--- config.mk ---
export PLATFORM = ihp-sg13g2
export DESIGN_NAME = pulse_pattern_decoder
export DESIGN_NICKNAME = d
export VERILOG_FILES = /design/src/rtl/pulse_pattern_decoder.sv
export SDC_FILE = /design/constraint.sdc
export NUM_CORES = 1
export LEC_CHECK = 0
export BUFFER_PORTS_ARGS = -buffer_cell sg13g2_buf_2
export CORE_AREA = 17 17 165 168
export CTS_BUF_LIST = sg13g2_buf_16
export DETAILED_ROUTE_END_ITERATION = 7
export DIE_AREA = 0 0 182 185
export SYNTH_ARGS = -nofsm -noshare
export SYNTH_HDL_FRONTEND = slang
export SYNTH_SLANG_ARGS = --single-unit
--- constraint.sdc ---
create_clock -name CLK -period 2.42 [get_ports CLK]
set_input_delay 0.484 -clock CLK [delete_from_list [all_inputs] [get_ports CLK]]
set_output_delay 0.484 -clock CLK [all_outputs]
set_load 0.05 [all_outputs]
--- src/rtl/pulse_pattern_decoder.sv ---
// Beeper pulse-line receiver: measures mark/space widths in ms, collects dots/dashes into frames.
// Optional SOS comparator is built only when PULSE_DEC_SOS_EN is defined.
module pulse_pattern_decoder #(
  parameter logic [15:0] T1MS         = 16'd49_999,
  parameter logic [9:0]  MIN_PULSE_MS = 10'd20,
  parameter logic [9:0]  SHORT_MAX_MS = 10'd200,
  parameter logic [9:0]  LONG_MAX_MS  = 10'd500,
  parameter logic [9:0]  GAP_END_MS   = 10'd150
) (
  input  logic        CLK,
  input  logic        RST,
  input  logic        Pin_In,
  output logic        Sym_Valid,
  output logic [15:0] Sym_Bits,
  output logic [4:0]  Sym_Len,
  output logic        Sym_Err,
  output logic        SOS_Det,
  output logic        Busy
);

  typedef enum logic [1:0] {StIdle, StMark, StSpace, StDone} state_e;

  state_e      state_q, state_d;
  logic        sync1_q, sync2_q, sprev_q;
  logic [15:0] presc_q, presc_d;
  logic [9:0]  ms_q, ms_d;
  logic [15:0] bits_q, bits_d;
  logic [4:0]  len_q, len_d;
  logic        err_q, err_d;
  logic        valid_q, valid_d;
  logic [15:0] obits_q, obits_d;
  logic [4:0]  olen_q, olen_d;
  logic        oerr_q, oerr_d;
  logic        sos_q, sos_d;
  logic        rise, fall, sos_hit;

  assign rise = sync2_q & ~sprev_q;
  assign fall = ~sync2_q & sprev_q;

`ifdef PULSE_DEC_SOS_EN
  assign sos_hit = (len_q == 5'd9) && (bits_q[8:0] == 9'b000111000) && !err_q;
`else
  assign sos_hit = 1'b0;
`endif

  always_comb begin
    state_d = state_q;
    bits_d  = bits_q;
    len_d   = len_q;
    err_d   = err_q;
    valid_d = 1'b0;
    sos_d   = 1'b0;
    obits_d = obits_q;
    olen_d  = olen_q;
    oerr_d  = oerr_q;
    unique case (state_q)
      StIdle: begin
        bits_d = '0;
        len_d  = '0;
        err_d  = 1'b0;
        if (rise) state_d = StMark;
      end
      StMark: begin
        if (fall) begin
          state_d = StSpace;
          if (ms_q < MIN_PULSE_MS) begin
            if (len_q == 5'd0) state_d = StIdle;
          end else if (ms_q > LONG_MAX_MS) begin
            err_d = 1'b1;
          end else if (len_q < 5'd16) begin
            bits_d[len_q[3:0]] = (ms_q > SHORT_MAX_MS);
            len_d              = len_q + 5'd1;
          end else begin
            // 17th valid mark: no room left in the frame
            err_d = 1'b1;
          end
        end
      end
      StSpace: begin
        if (rise) state_d = StMark;
        else if (ms_q >= GAP_END_MS) state_d = StDone;
      end
      StDone: begin
        valid_d = 1'b1;
        obits_d = bits_q;
        olen_d  = len_q;
        oerr_d  = err_q;
        sos_d   = sos_hit;
        state_d = StIdle;
      end
      default: state_d = StIdle;
    endcase
  end

  // Width timers restart on every state change so each measurement starts at the edge.
  always_comb begin
    presc_d = presc_q + 16'd1;
    ms_d    = ms_q;
    if (state_d != state_q) begin
      presc_d = '0;
      ms_d    = '0;
    end else if (presc_q == T1MS) begin
      presc_d = '0;
      if (ms_q != 10'd1023) ms_d = ms_q + 10'd1;
    end
  end

  always_ff @(posedge CLK) begin
    if (RST) begin
      state_q <= StIdle;
      sync1_q <= 1'b0;
      sync2_q <= 1'b0;
      sprev_q <= 1'b0;
      presc_q <= '0;
      ms_q    <= '0;
      bits_q  <= '0;
      len_q   <= '0;
      err_q   <= 1'b0;
      valid_q <= 1'b0;
      obits_q <= '0;
      olen_q  <= '0;
      oerr_q  <= 1'b0;
      sos_q   <= 1'b0;
    end else begin
      state_q <= state_d;
      sync1_q <= Pin_In;
      sync2_q <= sync1_q;
      sprev_q <= sync2_q;
      presc_q <= presc_d;
      ms_q    <= ms_d;
      bits_q  <= bits_d;
      len_q   <= len_d;
      err_q   <= err_d;
      valid_q <= valid_d;
      obits_q <= obits_d;
      olen_q  <= olen_d;
      oerr_q  <= oerr_d;
      sos_q   <= sos_d;
    end
  end

  assign Sym_Valid = valid_q;
  assign Sym_Bits  = obits_q;
  assign Sym_Len   = olen_q;
  assign Sym_Err   = oerr_q;
  assign SOS_Det   = sos_q;
  assign Busy      = (state_q != StIdle);

endmodule

--- ihp-sg13g2_excerpts/config.mk ---
# Some lines of ihp-sg13g2/config.mk
# A value set with ?= is a default, which the design's own settings replace.
export DONT_USE_CELLS += \
sg13g2_lgcp_1 \
sg13g2_sighold \
sg13g2_slgcp_1 \
sg13g2_dfrbp_2
export IO_PLACER_V ?= Metal2
export IO_PLACER_H ?= Metal3
export MIN_ROUTING_LAYER    ?= Metal2
export MAX_ROUTING_LAYER    ?= Metal5
--- ihp-sg13g2_excerpts/tech.lef ---
# Some lines of ihp-sg13g2/lef/sg13g2_tech.lef
LAYER Metal2
  TYPE ROUTING ;
  DIRECTION VERTICAL ;
  PITCH 0.48 ;
  WIDTH 0.20 ;
END Metal2
LAYER Metal3
  TYPE ROUTING ;
  DIRECTION HORIZONTAL ;
  PITCH 0.42 ;
  WIDTH 0.20 ;
END Metal3
LAYER Metal4
  TYPE ROUTING ;
  DIRECTION VERTICAL ;
  PITCH 0.48 ;
  WIDTH 0.20 ;
END Metal4
LAYER Metal5
  TYPE ROUTING ;
  DIRECTION HORIZONTAL ;
  PITCH 0.42 ;
  WIDTH 0.20 ;
END Metal5
# Some lines of ihp-sg13g2/lef/sg13g2_stdcell.lef
SITE CoreSite
  CLASS CORE ;
  SIZE 0.48 BY 3.78 ;
END CoreSite
--- ihp-sg13g2_excerpts/setRC.tcl ---
# Some lines of ihp-sg13g2/setRC.tcl
# kohm/um and pF/um, for estimates until the routed wires are extracted.
set_layer_rc -layer Metal2 -resistance 2.53519E-03 -capacitance 1.69121E-04
set_layer_rc -layer Metal3 -resistance 1.54329E-03 -capacitance 1.82832E-04
set_layer_rc -layer Metal4 -resistance 6.31424E-04 -capacitance 1.66454E-04
set_layer_rc -layer Metal5 -resistance 6.84051E-04 -capacitance 8.57431E-05
set_wire_rc -signal -resistance 2.07259E-03 -capacitance 1.73072E-04
set_wire_rc -clock -resistance 2.48603E-03 -capacitance 1.44812E-04
--- ihp-sg13g2_excerpts/cells.lib ---
/* Excerpt of the cell library that the flow read, with its values unchanged. It holds, for a
   selection of cell families, the type with the most total area after synthesis of run 1. It also
   covers part of the worst setup path after synthesis of run 1. Some of that path's arcs have their
   delay table, with only the index points near the path's slews and loads. Where several tables fit
   an arc's edges, the slowest sets its delay; tables that set no delay on this path are left out.
   Further tables are examples, with their first few index points only. Other cells, attributes and
   tables are omitted. */
/* ihp-sg13g2/lib/sg13g2_stdcell_typ_1p20V_25C.lib */
library (sg13g2_stdcell_typ_1p20V_25C) {
  delay_model : table_lookup;
  capacitive_load_unit (1,pf);
  leakage_power_unit : "1pW";
  time_unit : "1ns";
  voltage_unit : "1V";
  nom_temperature : 25;
  nom_voltage : 1.2;
  operating_conditions (sg13g2_stdcell_typ_1p20V_25C) {
    process : 1;
    temperature : 25;
    voltage : 1.2;
  }
  lu_table_template (TIMING_DELAY_7x7ds1) {
    variable_1 : input_net_transition;
    variable_2 : total_output_net_capacitance;
  }
  power_lut_template (passive_POWER_7x1ds1) {
    variable_1 : input_transition_time;
  }
  cell (sg13g2_a21oi_1) {
    area : 9.072;
    cell_leakage_power : 114.477;
    pin (Y) {
      direction : "output";
      function : "!((A1*A2)+B1)";
    }
    pin (A1) {
      direction : "input";
      capacitance : 0.00301392;
    }
    pin (A2) {
      direction : "input";
      capacitance : 0.00304949;
    }
    pin (B1) {
      direction : "input";
      capacitance : 0.00287829;
    }
  }
  cell (sg13g2_a221oi_1) {
    area : 14.5152;
    pin (Y) {
      direction : "output";
      function : "!((A1*A2)+(B1*B2)+C1)";
      timing () {
        related_pin : "C1";
        timing_sense : negative_unate;
        timing_type : combinational;
        when : "(A1 * !A2 * !B1 * !B2)";
        cell_fall (TIMING_DELAY_7x7ds1) {
          index_1 ("0.0966, 0.174");
          index_2 ("0.001, 0.0234");
          values ( \
            "0.0502378, 0.123184", \
            "0.0638506, 0.158274" \
          );
        }
      }
    }
    pin (A1) {
      direction : "input";
      capacitance : 0.00296655;
    }
    pin (A2) {
      direction : "input";
      capacitance : 0.00300247;
    }
    pin (B1) {
      direction : "input";
      capacitance : 0.00292453;
    }
    pin (B2) {
      direction : "input";
      capacitance : 0.00302059;
    }
    pin (C1) {
      direction : "input";
      capacitance : 0.0028559;
    }
  }
  cell (sg13g2_buf_1) {
    area : 7.2576;
    pin (X) {
      direction : "output";
      function : "A";
      timing () {
        related_pin : "A";
        timing_sense : positive_unate;
        timing_type : combinational;
        cell_rise (TIMING_DELAY_7x7ds1) {
          index_1 ("0.0186, 0.0966, 0.174");
          index_2 ("0.0234, 0.039");
          values ( \
            "0.115315, 0.158891", \
            "0.149228, 0.192875", \
            "0.170779, 0.214343" \
          );
        }
      }
    }
    pin (A) {
      direction : "input";
      capacitance : 0.00226339;
    }
  }
  cell (sg13g2_dfrbpq_1) {
    area : 48.9888;
    cell_leakage_power : 510.516;
    pin (Q) {
      direction : "output";
      function : "IQ";
    }
    pin (CLK) {
      direction : "input";
      capacitance : 0.00276968;
      internal_power () {
        rise_power (passive_POWER_7x1ds1) {
          index_1 ("0.0186, 0.0966");
          values ( \
            "0.0110468, 0.0106605" \
          );
        }
      }
    }
    pin (D) {
      direction : "input";
      capacitance : 0.00141962;
    }
    pin (RESET_B) {
      direction : "input";
      capacitance : 0.00508666;
    }
    ff (IQ,IQN) {
      clear : "RESET_B'";
      clocked_on : "CLK";
      next_state : "D";
    }
  }
  cell (sg13g2_nand2_1) {
    area : 7.2576;
    cell_leakage_power : 81.2456;
    pin (Y) {
      direction : "output";
      function : "!(A*B)";
    }
    pin (A) {
      direction : "input";
      capacitance : 0.00288593;
    }
    pin (B) {
      direction : "input";
      capacitance : 0.00297812;
    }
  }
}
# Word-level counts from Yosys, hierarchy flattened
# Cells that the tools add are included.
word_totals:
  out_inout_bits: 25
  regBits: 76
  input_bits: 3
classes:
  n_eq_ne: 11
  order_cmp: 7
  n_reduce_logical: 10
  n_bitwise: 4
  n_mux: 26
  add_sub_neg: 3
op_table:
  columns: ["cell", "count"]
  rows:
  - ["$mux W16", 4]
  - ["$pmux W16 S2", 1]
  - ["$mux W5", 4]
  - ["$add A16 B1 Y16 const B", 1]
  - ["$bwmux W16", 1]
  - ["$eq A16 B16 Y1 const B", 1]
  - ["$mux W2", 6]
  - ["$add A10 B1 Y10 const B", 1]
  - ["$ge A10 B8 Y1 const B", 1]
  - ["$gt A10 B8 Y1 const B", 1]
  - ["$gt A10 B9 Y1 const B", 1]
  - ["$lt A10 B5 Y1 const B", 1]
  - ["$ne A10 B10 Y1 const B", 1]
  - ["$pmux W5 S2", 1]
  - ["$ne A2 B2 Y1 const B", 4]
  - ["$pmux W2 S4", 1]
  - ["$mux W1", 6]
  - ["$add A5 B1 Y5 const B", 1]
  - ["$logic_not A5 Y1", 1]
  - ["$lt A4 B5 Y1 const B", 1]
  - ["$lt A5 B5 Y1 const B", 1]
  - ["$reduce_and A5 Y1", 1]
  - ["$demux W1 S4", 1]
  - ["$eq A2 B2 Y1 const B", 2]
  - ["14 further kinds", 17]

# Logic depth before layout (Yosys ltp)
# Gate-level depths: netlist of run 1.
logic_depth:
  word_depth: 10
  ltp_mapped: 8
  mapped_depth_nobuf: 5

# Least setup slack after synthesis of run 1
# OpenSTA, ideal clock, no wires.
synth_path:
  kind: "input to register"
  startpoint: "input port RST"
  endpoint: "register len_q[3]"
  slack_ns: 1.295
  stages: 4
  setup_ns: 0.134
  t_arrival_ns: 0.991
  path_buffers: 3
  path_cell_list: "buf_1 -> buf_1 -> buf_1 -> a221oi_1"
synth_rtl:
  columns: ["element", "line", "source"]
  rows:
  - ["from (decl)", "11", "input logic RST,"]
  - ["to (signal assigned)", "132", "len_q <= len_d;"]
  - ["to (decl)", "28", "logic [4:0] len_q, len_d;"]
# No word-level cell between the ends.

# Final worst setup path of run 1
layout_path:
  startpoint: "register presc_q[0]"
  endpoint: "register ms_q[8]"
layout_between:
  elab_chain_len: 2
layout_lines:
  columns: ["element", "line", "source"]
  rows:
  - ["from (decl)", "25", "logic [15:0] presc_q, presc_d;"]
  - ["from (signal assigned)", "129", "presc_q <= presc_d;"]
  - ["$eq A16 B16 Y1", "102", "end else if (presc_q == T1MS) begin"]
  - ["$reduce_and A2 Y1 (no source line)", null, null]
  - ["to (signal assigned)", "130", "ms_q <= ms_d;"]
  - ["to (decl)", "26", "logic [9:0] ms_q, ms_d;"]
# Every way passes these cells.
# A chain may end at the register's enable or synchronous reset.

# Use of the excerpt's cells after synthesis of run 1
synth_cells_by_type:
  columns: ["lib_cell", "count", "total_area_um2"]
  rows:
  - ["dfrbpq_1", 76, 3723.1]
  - ["nand2_1", 62, 450.0]
  - ["a21oi_1", 47, 426.4]
  - ["buf_1", 20, 145.2]
  - ["a221oi_1", 4, 58.1]
  - ["types not in the excerpt (29)", 272, 2714.2]
  - ["all cells", 481, 7516.9]

# Worst setup path after synthesis of run 1, arc by arc
# OpenSTA, ideal clock, no wires.
synth_launch:
  kind: "input to register"
  input_arrival_ns: 0.4840
synth_arcs:
  columns: ["lib_cell", "pins", "edge_in_out", "in_slew_ns", "output_load_pF", "cell_delay_ns"]
  rows:
  - ["buf_1", "A -> X", "rise -> rise", 0.0000, 0.0284, 0.1213]
  - ["buf_1", "A -> X", "rise -> rise", 0.1239, 0.0241, 0.1588]
  - ["buf_1", "A -> X", "rise -> rise", 0.1071, 0.0295, 0.1691]
  - ["a221oi_1", "C1 -> Y", "rise -> fall", 0.1285, 0.0014, 0.0574]
synth_capture:
  t_arrival_ns: 0.9907
  required_time_ns: 2.2856
  slack_ns: 1.2949

==> results of run 1 <==
[metal layers]
layer	track usage, %	vias up	part of all wire, %
Metal3	7.29	61	40
Metal1	-	1862	-
Metal2	13.8	1516	57
Metal4	0	0	2.4
Metal5	0	-	0
[path summary, 6_finish.rpt]
check / startpoint / end / slack, ns / depth (start not counted)
min: sync1_q / sync2_q / 0.26 / 1
max reg2reg: presc_q[0] / ms_q[8] / 0.93 / 5
max: presc_q[0] / ms_q[8] / 0.93 / 5
min reg2reg: sync1_q / sync2_q / 0.26 / 1
[registers in the layout, summed over array words and instances (netlist names)]
name,cells
Sym_Len,5
sprev_q,1
bits_q,16
sync1_q,1
presc_q,16
Sym_Valid,1
err_q,1
Sym_Bits,16
state_q,2
sync2_q,1
ms_q,10
len_q,5
Sym_Err,1
[through the flow]
stage          hold WS [ns]  total power (W)  instances  utilization, %  setup slack (ns)
2_1_floorplan         0.246          0.00180        556               -              1.29
3_3_place_gp          0.252          0.00181        577            37.4             0.936
3_5_place_dp          0.256          0.00181        577            37.4             0.913
4_1_cts               0.265          0.00326        598            41.0             0.909
5_1_grt               0.281          0.00333        598            41.0             0.756
6_report              0.262          0.00322        598            41.0             0.928
[cells by family after synthesis]
family | after synthesis | share of synthesized area [%]
other cells | 2 | 0.193
buf+inv | 57 | 7.17
mux | 1 | 0.241
flops | 76 | 49.5
compound gates | 86 | 11.2
simple gates | 243 | 28.5
xor+xnor | 16 | 3.09
[critical path: stages (launching register included)]
cell             delay (ns)
sg13g2_dfrbpq_1        0.22
sg13g2_nand4_1         0.37
sg13g2_nand3b_1        0.23
sg13g2_nor4_2          0.29
sg13g2_nand3_1         0.15
sg13g2_a21oi_1         0.10
[synth_stat cells (7+ instances only)]
library cell	number
sg13g2_buf_1	20
sg13g2_nor4_1	7
sg13g2_nand2_1	62
sg13g2_nor2_1	44
sg13g2_xnor2_1	8
sg13g2_nand3_1	9
sg13g2_nand2b_1	21
sg13g2_buf_2	13
sg13g2_buf_4	8
sg13g2_xor2_1	8
sg13g2_nand4_1	27
sg13g2_dfrbpq_1	76
sg13g2_a21o_1	9
sg13g2_nor3_1	36
sg13g2_nor2b_1	8
sg13g2_inv_1	12
sg13g2_and2_1	9
sg13g2_a21oi_1	47
sg13g2_o21ai_1	22
[final cells by class]
type,count,area share [%]
sequential,76,41.8
multi-input combinational,346,36.4
clock buffer,17,8.66
tie,77,6.27
timing repair buffer,66,5.93
inverter,12,0.733
clock inverter,4,0.244
[layout by cell type, fill, tap and decap left out, types with 4 or more instances in the layout]
cell type,count
sg13g2_nor2_1,44
sg13g2_nand2_1,62
sg13g2_and3_1,5
sg13g2_xnor2_1,8
sg13g2_buf_1,39
sg13g2_nor2b_1,8
sg13g2_nand2b_1,21
sg13g2_a21o_1,9
sg13g2_and2_1,9
sg13g2_a221oi_1,4
sg13g2_nand4_1,27
sg13g2_tiehi,76
sg13g2_or2_1,5
sg13g2_o21ai_1,22
sg13g2_inv_1,16
sg13g2_nand3_1,9
sg13g2_xor2_1,8
sg13g2_a21oi_1,47
sg13g2_nor4_1,7
sg13g2_nor3_1,36
sg13g2_buf_2,27
sg13g2_dfrbpq_1,76
sg13g2_buf_16,17
[report_power, final]
| group | switching [W] | internal, W |
|---|---|---|
| clock network | 0.000409 | 0.00102 |
| registers | 0.00000434 | 0.00171 |
| logic | 0.0000544 | 0.0000267 |
==> results summary, run 1 <==
The routability congestion estimate from global placement is 0.436. The DRC marker count from the first detailed-route iteration is 220. Counting flops and latches in the post-synthesis netlist gives 76. The effective utilization at floorplan came out at 34.6%. The instance count of the mapped netlist came out at 481. The count of different cell masters after synthesis came out at 34.

The first-pass GRT wire length is 20.2 mm. The count of vias placed by the detailed router came out at 3,439. The floorplan step set the die height to 185 µm. Entering global routing, the biggest net connects 17 pins. The number of max-cap violations came out at 0. For the pin with the worst max-slew slack, the measured transition is 0.420 ns. The clock network latency to the later pin of the worst-skew pair came out at 0.23 ns. The footprint of the multi-input gates is around 0.0032 mm². In the final design database the tool counted 599 nets. The critical path startpoint category is a register. Clock-pin slew was measured on the worst setup and hold paths at 0.02 ns. The per-instance average area after synthesis came out at 15.6 µm². Summed over all nets, wire length on Metal4 after detailed routing comes to 287 µm. The maximum buffer depth of the clock tree is 2. The number of detailed-routing iterations run before antenna repair came out at 4. The leakage power came out at approximately 840 nW. The total overflow left after global routing is 0. Setup violations remaining at the end of the flow were counted as 0. The cell accounting for the most synthesized area is sg13g2_dfrbpq_1. The largest clock skew in the final design is 0.0236 ns. The post-detailed-route via-to-cell ratio is 5.75. The share of the synthesized area in the top cell type is between 40% and 50%. The via count of the first global-routing pass is 3,448. 28 I/O pins were placed. The length of routed wiring on Metal2 is 6.83 mm. The worst-path maximum fanout is 8. The buffer cell driving the clock tree root is sg13g2_buf_16.

The total CTS buffers came out at 17. The flow ran to the end, but the final reports show violations. The area growth from synthesis to final layout came out at 18.5%. In this run the worst hold path is classified as reg -> reg. Setup repair after global routing left no endpoint under its margin. The count of nets left with antenna violations once routing finished came out at 0. The Metal3 wire length is 4.84 mm. The ratio of final minimum period to clock period is 61.6%.

The placement-stage cell area came out at just over 0.008 mm². The required time reported for the critical path endpoint is around 2.5 ns. The count of filler cells inserted in the layout is 1,374.

The final non-filler cell area came out at 0.00891 mm². The half-perimeter wire length after placement is 9.37 mm. Wires add up to between 10 and 15 mm. The maximum vdd drop is 0.00401 V. The width of the chip is roughly 180 µm. The upper clock frequency limit is 670 MHz. The normalized max-slew margin is between 80% and 90%. The residual DRC count came out at 0.

The number of max-slew violations in the final report is 0. The maximum level of the CTS H-tree came out at 4. The number of cells upsized or downsized after cts came out at 0. The count of input and output buffers is 26. The arrival time at the worst endpoint came out at 1.56 ns.

The part of the Yosys area used for sequential elements is 49.5%. The mean routed wirelength per cell is 20.0 µm. The total negative slack for setup checks is 0 ns.

The number of buffers inserted by post-CTS setup repair is 0. TritonCTS built the clock tree. The final hold violation count is 0. Row generation in the floorplan step produced 39 rows. The number of buffers inserted for hold repair after clock tree synthesis came out at 0. The area of the die is 0.0337 mm². The most used flip-flop cell after synthesis is sg13g2_dfrbpq_1. The tap cell instance count came out at 0. The overall global routing resource usage is 5.07%. The total inserted antenna cells is 0. Summing every instance area after synthesis gives 0.00752 mm². The initial antenna violation count is 0. The total core area is 0.0217 mm². The time the final worst path needs with I/O delays and setup is around 1.5 ns. For this run, the number of Yosys warnings is 1. Yosys attributes the largest share of cell area to sg13g2_dfrbpq_1, sg13g2_nand2_1, sg13g2_a21oi_1, sg13g2_nor3_1, sg13g2_nor2_1. The tree built by TritonCTS fans out to 76 sinks. Across the whole layout, storage elements account for 0.00372 mm². The power density over the cells came out at 362 mW/mm². The checks that failed: fanout limit. STA classifies the critical path endpoint as a register. The max-fanout violation count is 1. The post-route netlist has 8.03% of its cells at a drive strength greater than 1. The worst setup path is of the reg -> reg kind.
(Power assumes the default switching activity.)
==> run 2: changes to the inputs <==
clock period = 1.28 ns   (was 2.42 ns; I/O delays follow)
==> run 2 against run 1 <==
  * The run still ends with fanout limit unresolved
  * Worst hold slack got worse by 0.062 ns
  * Clock power rose by 89%
  * Routed wire length rose by 3.6%
  * Global-route usage rose by 0.18 points
  * Sequential power rose by 88%
  * Fmax rose by 23%
  * Critical path depth rose by 2
  * Largest power group unchanged
  * Clock skew fell by 0.0093 ns
  * Sequential cell count did not move
  * Combinational power rose by 97%
==> results summary, run 2 (synthesized netlist as in run 1, its figures left out) <==
The time the final worst path needs with I/O delays and setup came out at 1.22 ns. Max-cap violations in this run came to 0. The max-fanout violation count came out at 1. The worst-path maximum fanout came out at 8.

The reg2reg setup slack is between 0.06 and 0.07 ns. The count of antenna-violating nets left after detailed routing came out at 0. The clock slew at the register clock pins of the worst setup and hold paths came out at 0.02 ns. Leaving out fill and tap cells, the most frequent cell in the layout is sg13g2_tiehi. Leaving out fill and tap cells, the most frequent cells in the layout are sg13g2_tiehi, sg13g2_dfrbpq_1, sg13g2_nand2_1, sg13g2_buf_1, sg13g2_a21oi_1. The buffer cell driving the clock tree root is sg13g2_buf_16.

The total CTS buffers came out at 17. Cells with a size suffix above 1 make up 11.6% of the layout. The power consumption came out at 0.00611 W. The final reports fail on fanout limit. The vertical die dimension came out at about 190 µm.

The number of detailed-routing iterations run before antenna repair is 4. The register area is 0.00373 mm². The maximum vdd drop came out at 0.0182 V. The min-delay analysis places its worst path in the category in -> reg.

The count of filler cells inserted in the layout came out at between 1,000 and 1,500. The clock reaches the later pin of the worst-skew pair after 0.22 ns. The placement-stage cell area came out at 0.00836 mm². The routability congestion estimate from global placement came out at approximately 0.44.

The maximum buffer depth of the clock tree came out at 2. The total core area came out at 0.0217 mm². The TritonCTS sink count is between 70 and 80. The overall global routing resource usage came out at 5.25%.

Of the available clock period, the critical path in the final layout requires 95.0%. The count of vias placed by the detailed router came out at ~3,500. The finished cells cover just over 0.009 mm². The worst register-to-register path ends at bits_q[13].

The startpoint of the lowest-slack hold path is Pin_In. In this run the static leakage power is roughly 800 nW. The mean routed wirelength per cell is 19.7 µm. The number of buffers inserted for hold repair after clock tree synthesis came out at 0. The number of placement rows came out at 39. The number of endpoints failing setup at the final stage is 0. The total inserted antenna cells is 0.

The endpoint of the worst hold path is sync1_q. The endpoint kind of the worst setup timing path is a register. For this design the top-level I/O count stands at 28. The critical setup path kind is reg -> reg. The worst setup path is launched from a register. The arrival time at the worst endpoint is 1.30 ns. The number of max-slew violations in the final report came out at 0.

The first global-routing pass estimated 20.8 mm of wire. The startpoint identified for the worst register-to-register timing path is ms_q[2]. The initial antenna violation count was 0.

TritonCTS built the clock tree. Entering global routing, the biggest net connects 17 pins. The area growth from synthesis to final layout came out at 22.9%. The via count of the first global-routing pass is 3,565. Summing all multi-input logic gate instances after layout gives 0.00327 mm². The worst register-to-register path has a depth of 7.

The hold-critical path depth came out at 2. The H-tree was split into 4 levels. The routed wire length came out at 12.4 mm. Derived from the worst setup path, the maximum achievable clock frequency is 822 MHz.

The effective utilization at floorplan is between 30% and 40%. The power density over the cells is 661 mW/mm². The DRC marker count from the first detailed-route iteration came out at 254. The area of the die is between 0.03 and 0.04 mm². The count of input and output buffers came out at 26. The final hold violation count is 0. In the final design database the tool counted 630 nets. The slew at the pin with the worst max-slew slack is 0.245 ns. For this run, design rule violations remaining after detail routing come to 0.

The die is between 150 and 200 µm wide. The flow ran to the end, but the final reports show violations. The residual overflow from global routing came out at 0. Setup repair after global routing could not meet its margin everywhere. Using the TritonRoute via totals, the vias-per-cell ratio works out to 5.54. The largest clock skew in the final design is 0.0143 ns. The tap cell instance count came out at 0. The required time reported for the critical path endpoint came out at approximately 1.4 ns.

The half-perimeter wire length after placement came out at 9.46 mm. The normalized max-slew margin came out at 90.2%.
## run 2: cell types whose count changed in the layout (fill, tap and decap cells not counted), sizes merged
cell	before	now
buf	83	114
## run 2: report_power, final
group / switching [W] / internal, W
registers: 0.00000804 / 0.00324
logic: 0.000103 / 0.0000568
clock network: 0.000781 / 0.00192
## run 2: routing by layer
metal   GRT usage [%]  wire [µm]  vias to the layer above  share of wire [%]
Metal3           7.25       4820                       66                 39
Metal5              0         33                        -               0.27
Metal2           14.7       7150                     1490                 58
Metal4              0        383                        3                3.1
Metal1              -          -                     1925                  -
## run 2: layout make-up
type                    count  share of cell area, %
multi-input cells         346                   35.4
flip-flops and latches     76                   40.3
clock inverters             4                  0.236
tie cells                  77                   6.05
clock buffers              17                   8.35
inverters                  12                  0.707
repair buffers             97                   8.96
## run 2: worst max-delay path, stage by stage, from the launching register on
cell             delay [ns]
sg13g2_dfrbpq_1        0.17
sg13g2_buf_2           0.11
sg13g2_o21ai_1         0.15
sg13g2_nand4_1         0.21
sg13g2_nand2_2         0.14
sg13g2_buf_2           0.16
sg13g2_nor3_1          0.06
sg13g2_o21ai_1         0.09
## run 2: how the worst max path moves through the flow
stage	from	end	slack (ns)	depth (start not counted)
final	ms_q[2]	bits_q[13]	0.06	7
after global routing	ms_q[4]	bits_q[8]	-0.002	7
after CTS	presc_q[0]	ms_q[8]	0.04	5
after detailed placement	presc_q[0]	presc_q[13]	0.009	7
after global placement	presc_q[0]	presc_q[15]	0.06	6
after floorplan	presc_q[1]	ms_q[7]	0.16	6
## run 2: repair_timing
action,in CTS,in global routing
cloned,0,0
pin swaps,0,5
hold endpoints to repair,0,0
setup buffers,0,5
gates resized for setup,1,10
endpoints found under the setup margin,1,31
## run 2: stage by stage
stage / setup WS [ns] / hold WS (ns) / utilization (%) / TNS, ns / std cells
floorplan: 0.156 / 0.246 / - / 0 / 556
global placement: 0.0588 / 0.251 / 38.5 / 0 / 603
detailed placement: 0.00920 / 0.257 / 38.5 / 0 / 603
CTS: 0.0415 / 0.186 / 42.2 / 0 / 624
global route: -0.00208 / 0.187 / 42.5 / -0.00345 / 629
finish: 0.0639 / 0.200 / 42.5 / 0 / 629
==> run 3: changes to the inputs <==
ABC_AREA = 1   (was default)
CORE_AREA = 17 17 135 138   (was 17 17 165 168)
DIE_AREA = 0 0 152 155   (was 0 0 182 185)
PLACE_DENSITY = 0.76   (was default)
==> run 3 against run 2 <==
  * The flow finishes with violations (fanout limit, setup timing)
  * Synthesized area shrank 2.8%
  * Routed wire length grew 15%
  * Synthesized cell count grew 3.5%
  * Critical path depth grew 2
  * Worst setup slack lost 0.15 ns
  * Via count grew 13%
  * First-iteration DRC count grew 67%
  * Critical endpoint is now presc_q[15]
  * Largest power group unchanged
==> results summary, run 3 <==
The netlist uses 33 different library cells. The first-pass GRT wire length came out at 20.6 mm. The finished layout holds 691 standard cells, fillers aside. Of the available clock period, the critical path in the final layout requires 106%. The power consumption is 0.00617 W. The TritonCTS clock tree is built. The effective utilization at floorplan is 53.0%.

After synthesis, the cell types taking the most area are sg13g2_dfrbpq_1, sg13g2_a21oi_1, sg13g2_o21ai_1, sg13g2_nor2_1, sg13g2_nand2_1. The via count of the first global-routing pass came out at 3,597. The residual DRC count came out at 0. The time the final worst path needs with I/O delays and setup is 1.36 ns.

In this run the number of H-tree levels came out at 4. The share of synthesized area spent on multiplexers is 0%. The Metal3 wire length is 5.64 mm. The overall global routing resource usage came out at 7.51%. The clock arrives with roughly 0.0076 ns of skew.

The hold-critical path depth is 2. The worst register-to-register path ends at presc_q[15]. The TritonCTS sink count came out at 76.

The max-fanout violation count is 1. The routed wire length is 14.2 mm. The number of placement rows came out at 31. The number of endpoints failing setup at the final stage came out at 17. Clock tree synthesis selected as its root buffer the cell sg13g2_buf_16. The critical path goes through inv_2 -> nor3_2 -> nand4_1 -> nor3_2 -> nand3_1 -> nor3_2 -> nand2_2 -> nand2_2 -> nor2b_2.

After synthesis, the mean cell area works out to 14.7 µm². The slew at the pin with the worst max-slew slack is 0.209 ns. The power density over the cells is 618 mW/mm². The cell accounting for the most synthesized area is sg13g2_dfrbpq_1. The post-detailed-route via-to-cell ratio is 5.71.

The I/O pin count came out at 28. The reg2reg setup slack came out at -0.08 ns. The clock slew at the register clock pins of the worst setup and hold paths is 0.02 ns. The count of input and output buffers came out at 26. The run finished, with violations left.

In the detailed route, the total length drawn on Metal4 is approximately 1.2 mm. The most common cell type on the critical path is sg13g2_nor3_2. The total core area came out at ~0.014 mm². The placement-stage cell area came out at between 0.008 and 0.009 mm². After synthesis, the most frequently instantiated cells are sg13g2_dfrbpq_1, sg13g2_inv_1, sg13g2_nor2_1, sg13g2_nand2_1, sg13g2_a21oi_1.

The total placed cells including tap cells is between 600 and 700. For this run the aggregate overflow at the end of global routing stands at 0. From bottom edge to top edge, the die measures 155 µm. The length of routed wiring on Metal2 is 7.37 mm. The number of detailed-routing iterations run before antenna repair came out at 5. The half-perimeter wire length after placement came out at between 9 and 10 mm. In the final layout, the share of cells above drive strength 1 is 23.7%.

The final setup slack of the worst path is -0.0821 ns. After synthesis, the largest area contributor takes up 51.0% of total cell area. The worst register-to-register path begins at presc_q[2]. The critical path is of the reg -> reg type.

The final reports fail on fanout limit, setup timing. The number of cells on the worst reg-to-reg path is 9. Static timing analysis puts the maximum clock frequency at 734 MHz.

The final non-filler cell area came out at 0.00998 mm². The final hold violation count is 0. Summed over all cells, the static leakage comes to around 310 nW. The delay of the slowest cell on the worst path came out at 0.19 ns. The primary flip-flop cell chosen by synthesis mapping is sg13g2_dfrbpq_1. The end point of the critical path is presc_q[15]. In the post-synthesis netlist, the cell with the most instances is sg13g2_dfrbpq_1. Leaving out fill and tap cells, the most frequent cell in the layout is sg13g2_tiehi.

The detailed router finished its first iteration with 423 violations. The die is 152 µm wide. The warning count from the yosys run is 1.

The initial antenna violation count is 0. The area fraction in and, or, nand and nor cells after synthesis came out at 25.6%. Once detail routing completed, the nets flagged for antenna violations numbered 0. The maximum number of pins on one net before global-route repair is 17. The maximum vdd drop is between 0.007 and 0.008 V. The count of vias placed by the detailed router is 3,947. The instance count of the mapped netlist came out at 498. The number of flip-flops and latches in the synthesized netlist is between 70 and 80. STA puts the critical path data arrival time at 1.45 ns. The number of clock buffers added by TritonCTS is 17. The area growth from synthesis to final layout is 36.6%. The top routing layer in use is Metal5. The number of max-slew violations in the final report is 0. The normalized max-slew margin is 91.7%. The worst-path maximum fanout came out at 4. The xor-xnor portion of the synthesized cell area came out at 1.39%. Setup repair after global routing could not meet its margin everywhere.

The maximum buffer depth of the clock tree came out at 2. Of the synthesized area, sequential elements account for between 50% and 60%. The share of the synthesized area in compound gates (AO/OA/AOI/OAI) is 13.1%. The classification of the worst-slack hold path is in -> reg.

The critical path runs through a total of 9 cells. The number of max-cap violations came out at 0. The routability congestion estimate from global placement came out at 0.467. In the final design database the tool counted 692 nets. STA classifies the critical path endpoint as a register.

After synthesis, the largest family of logic cells by area is simple AND/OR/NAND/NOR gates. The mean routed wirelength per cell is 20.5 µm. The number of antenna diodes in the final layout is 0. The worst setup path is launched from a register. The combined area of all synthesized cells came out at between 0.007 and 0.008 mm². At the later pin of the worst-skew pair, clock insertion delay measures 0.22 ns. The slowest cell on the critical path is sg13g2_dfrbpq_1. The required time reported for the critical path endpoint is between 1 and 1.5 ns. The kind of cell with the highest combined delay along the critical path is simple AND/OR/NAND/NOR gates.

The area of the die came out at 0.0236 mm². The flow inserted 0 tap cells. The number of buffers and inverters on the critical path is 1. In the layout the commonest cells are sg13g2_tiehi, sg13g2_buf_1, sg13g2_dfrbpq_1, sg13g2_inv_1, sg13g2_nor2_1.

The startpoint of the most critical setup path is presc_q[2].
[run 3: cell types whose count changed after synthesis, sizes merged, moves of 5 or more]
cell / previous run / this run
buf: 45 / 31
and2: 9 / 1
nand2b: 21 / 2
xor2: 8 / 2
nand3: 9 / 27
a21o: 9 / 0
o21ai: 22 / 49
inv: 12 / 61
nor3: 37 / 23
nor2: 44 / 61
a21oi: 48 / 53
[run 3: power by group]
| part | internal [W] | switching, W | total, W |
|---|---|---|---|
| combinational | 0.0000739 | 0.000146 | 0.000220 |
| sequential | 0.00324 | 0.00000715 | 0.00325 |
| clock | 0.00192 | 0.000780 | 0.00270 |
| total | 0.00524 | 0.000933 | 0.00617 |
[run 3: area by class of cell]
cell class                      instances  area (µm²)
Fill cell                             588        3800
Clock inverter                          4        21.8
Inverter                               61         352
Clock buffer                           17         771
Timing Repair Buffer                  128        1330
Sequential cell                        76        3740
Tie cell                               77         559
Multi-Input combinational cell        328        3210
[run 3: what timing repair did]
item,in CTS,in global routing
gates resized for setup,18,100
hold buffers,0,0
setup buffers,15,27
setup endpoints to repair,25,47
pin swaps,10,43
[run 3: kinds of logic (layout without fill, tap and decap cells)]
| logic type | after synthesis | after routing |
|---|---|---|
| and+or+nand+nor | 217 | 217 |
| AOI/OAI and AO/OA | 104 | 104 |
| buffers and inverters | 92 | 210 |
| DFF | 76 | 76 |
| xor gates and xnor gates | 7 | 7 |
| other | 2 | 77 |
[run 3: how the worst min path moves through the flow]
| stage | from | end |
|---|---|---|
| after floorplan | sync1_q | sync2_q |
| after global placement | sync1_q | sync2_q |
| after detailed placement | sync1_q | sync2_q |
| after CTS | Pin_In | sync1_q |
| after global routing | Pin_In | sync1_q |
| final | Pin_In | sync1_q |
[run 3: per-layer routing]
metal,global-route usage (%),vias up
Metal3,11.4,222
Metal4,0,2
Metal5,0,-
Metal2,19.8,1701
Metal1,-,2022
[run 3: per-stage QoR]
| step | hold WS, ns | setup WS [ns] | setup TNS (ns) | utilization (%) |
|---|---|---|---|---|
| after floorplan | 0.246 | 0.0385 | 0 | - |
| after global placement | 0.249 | 0.0125 | 0 | 60.3 |
| after detailed placement | 0.248 | -0.0646 | -0.690 | 60.3 |
| after CTS | 0.185 | -0.0599 | -0.130 | 67.2 |
| after global routing | 0.181 | -0.234 | -4.04 | 72.4 |
| final | 0.199 | -0.0821 | -0.520 | 72.4 |
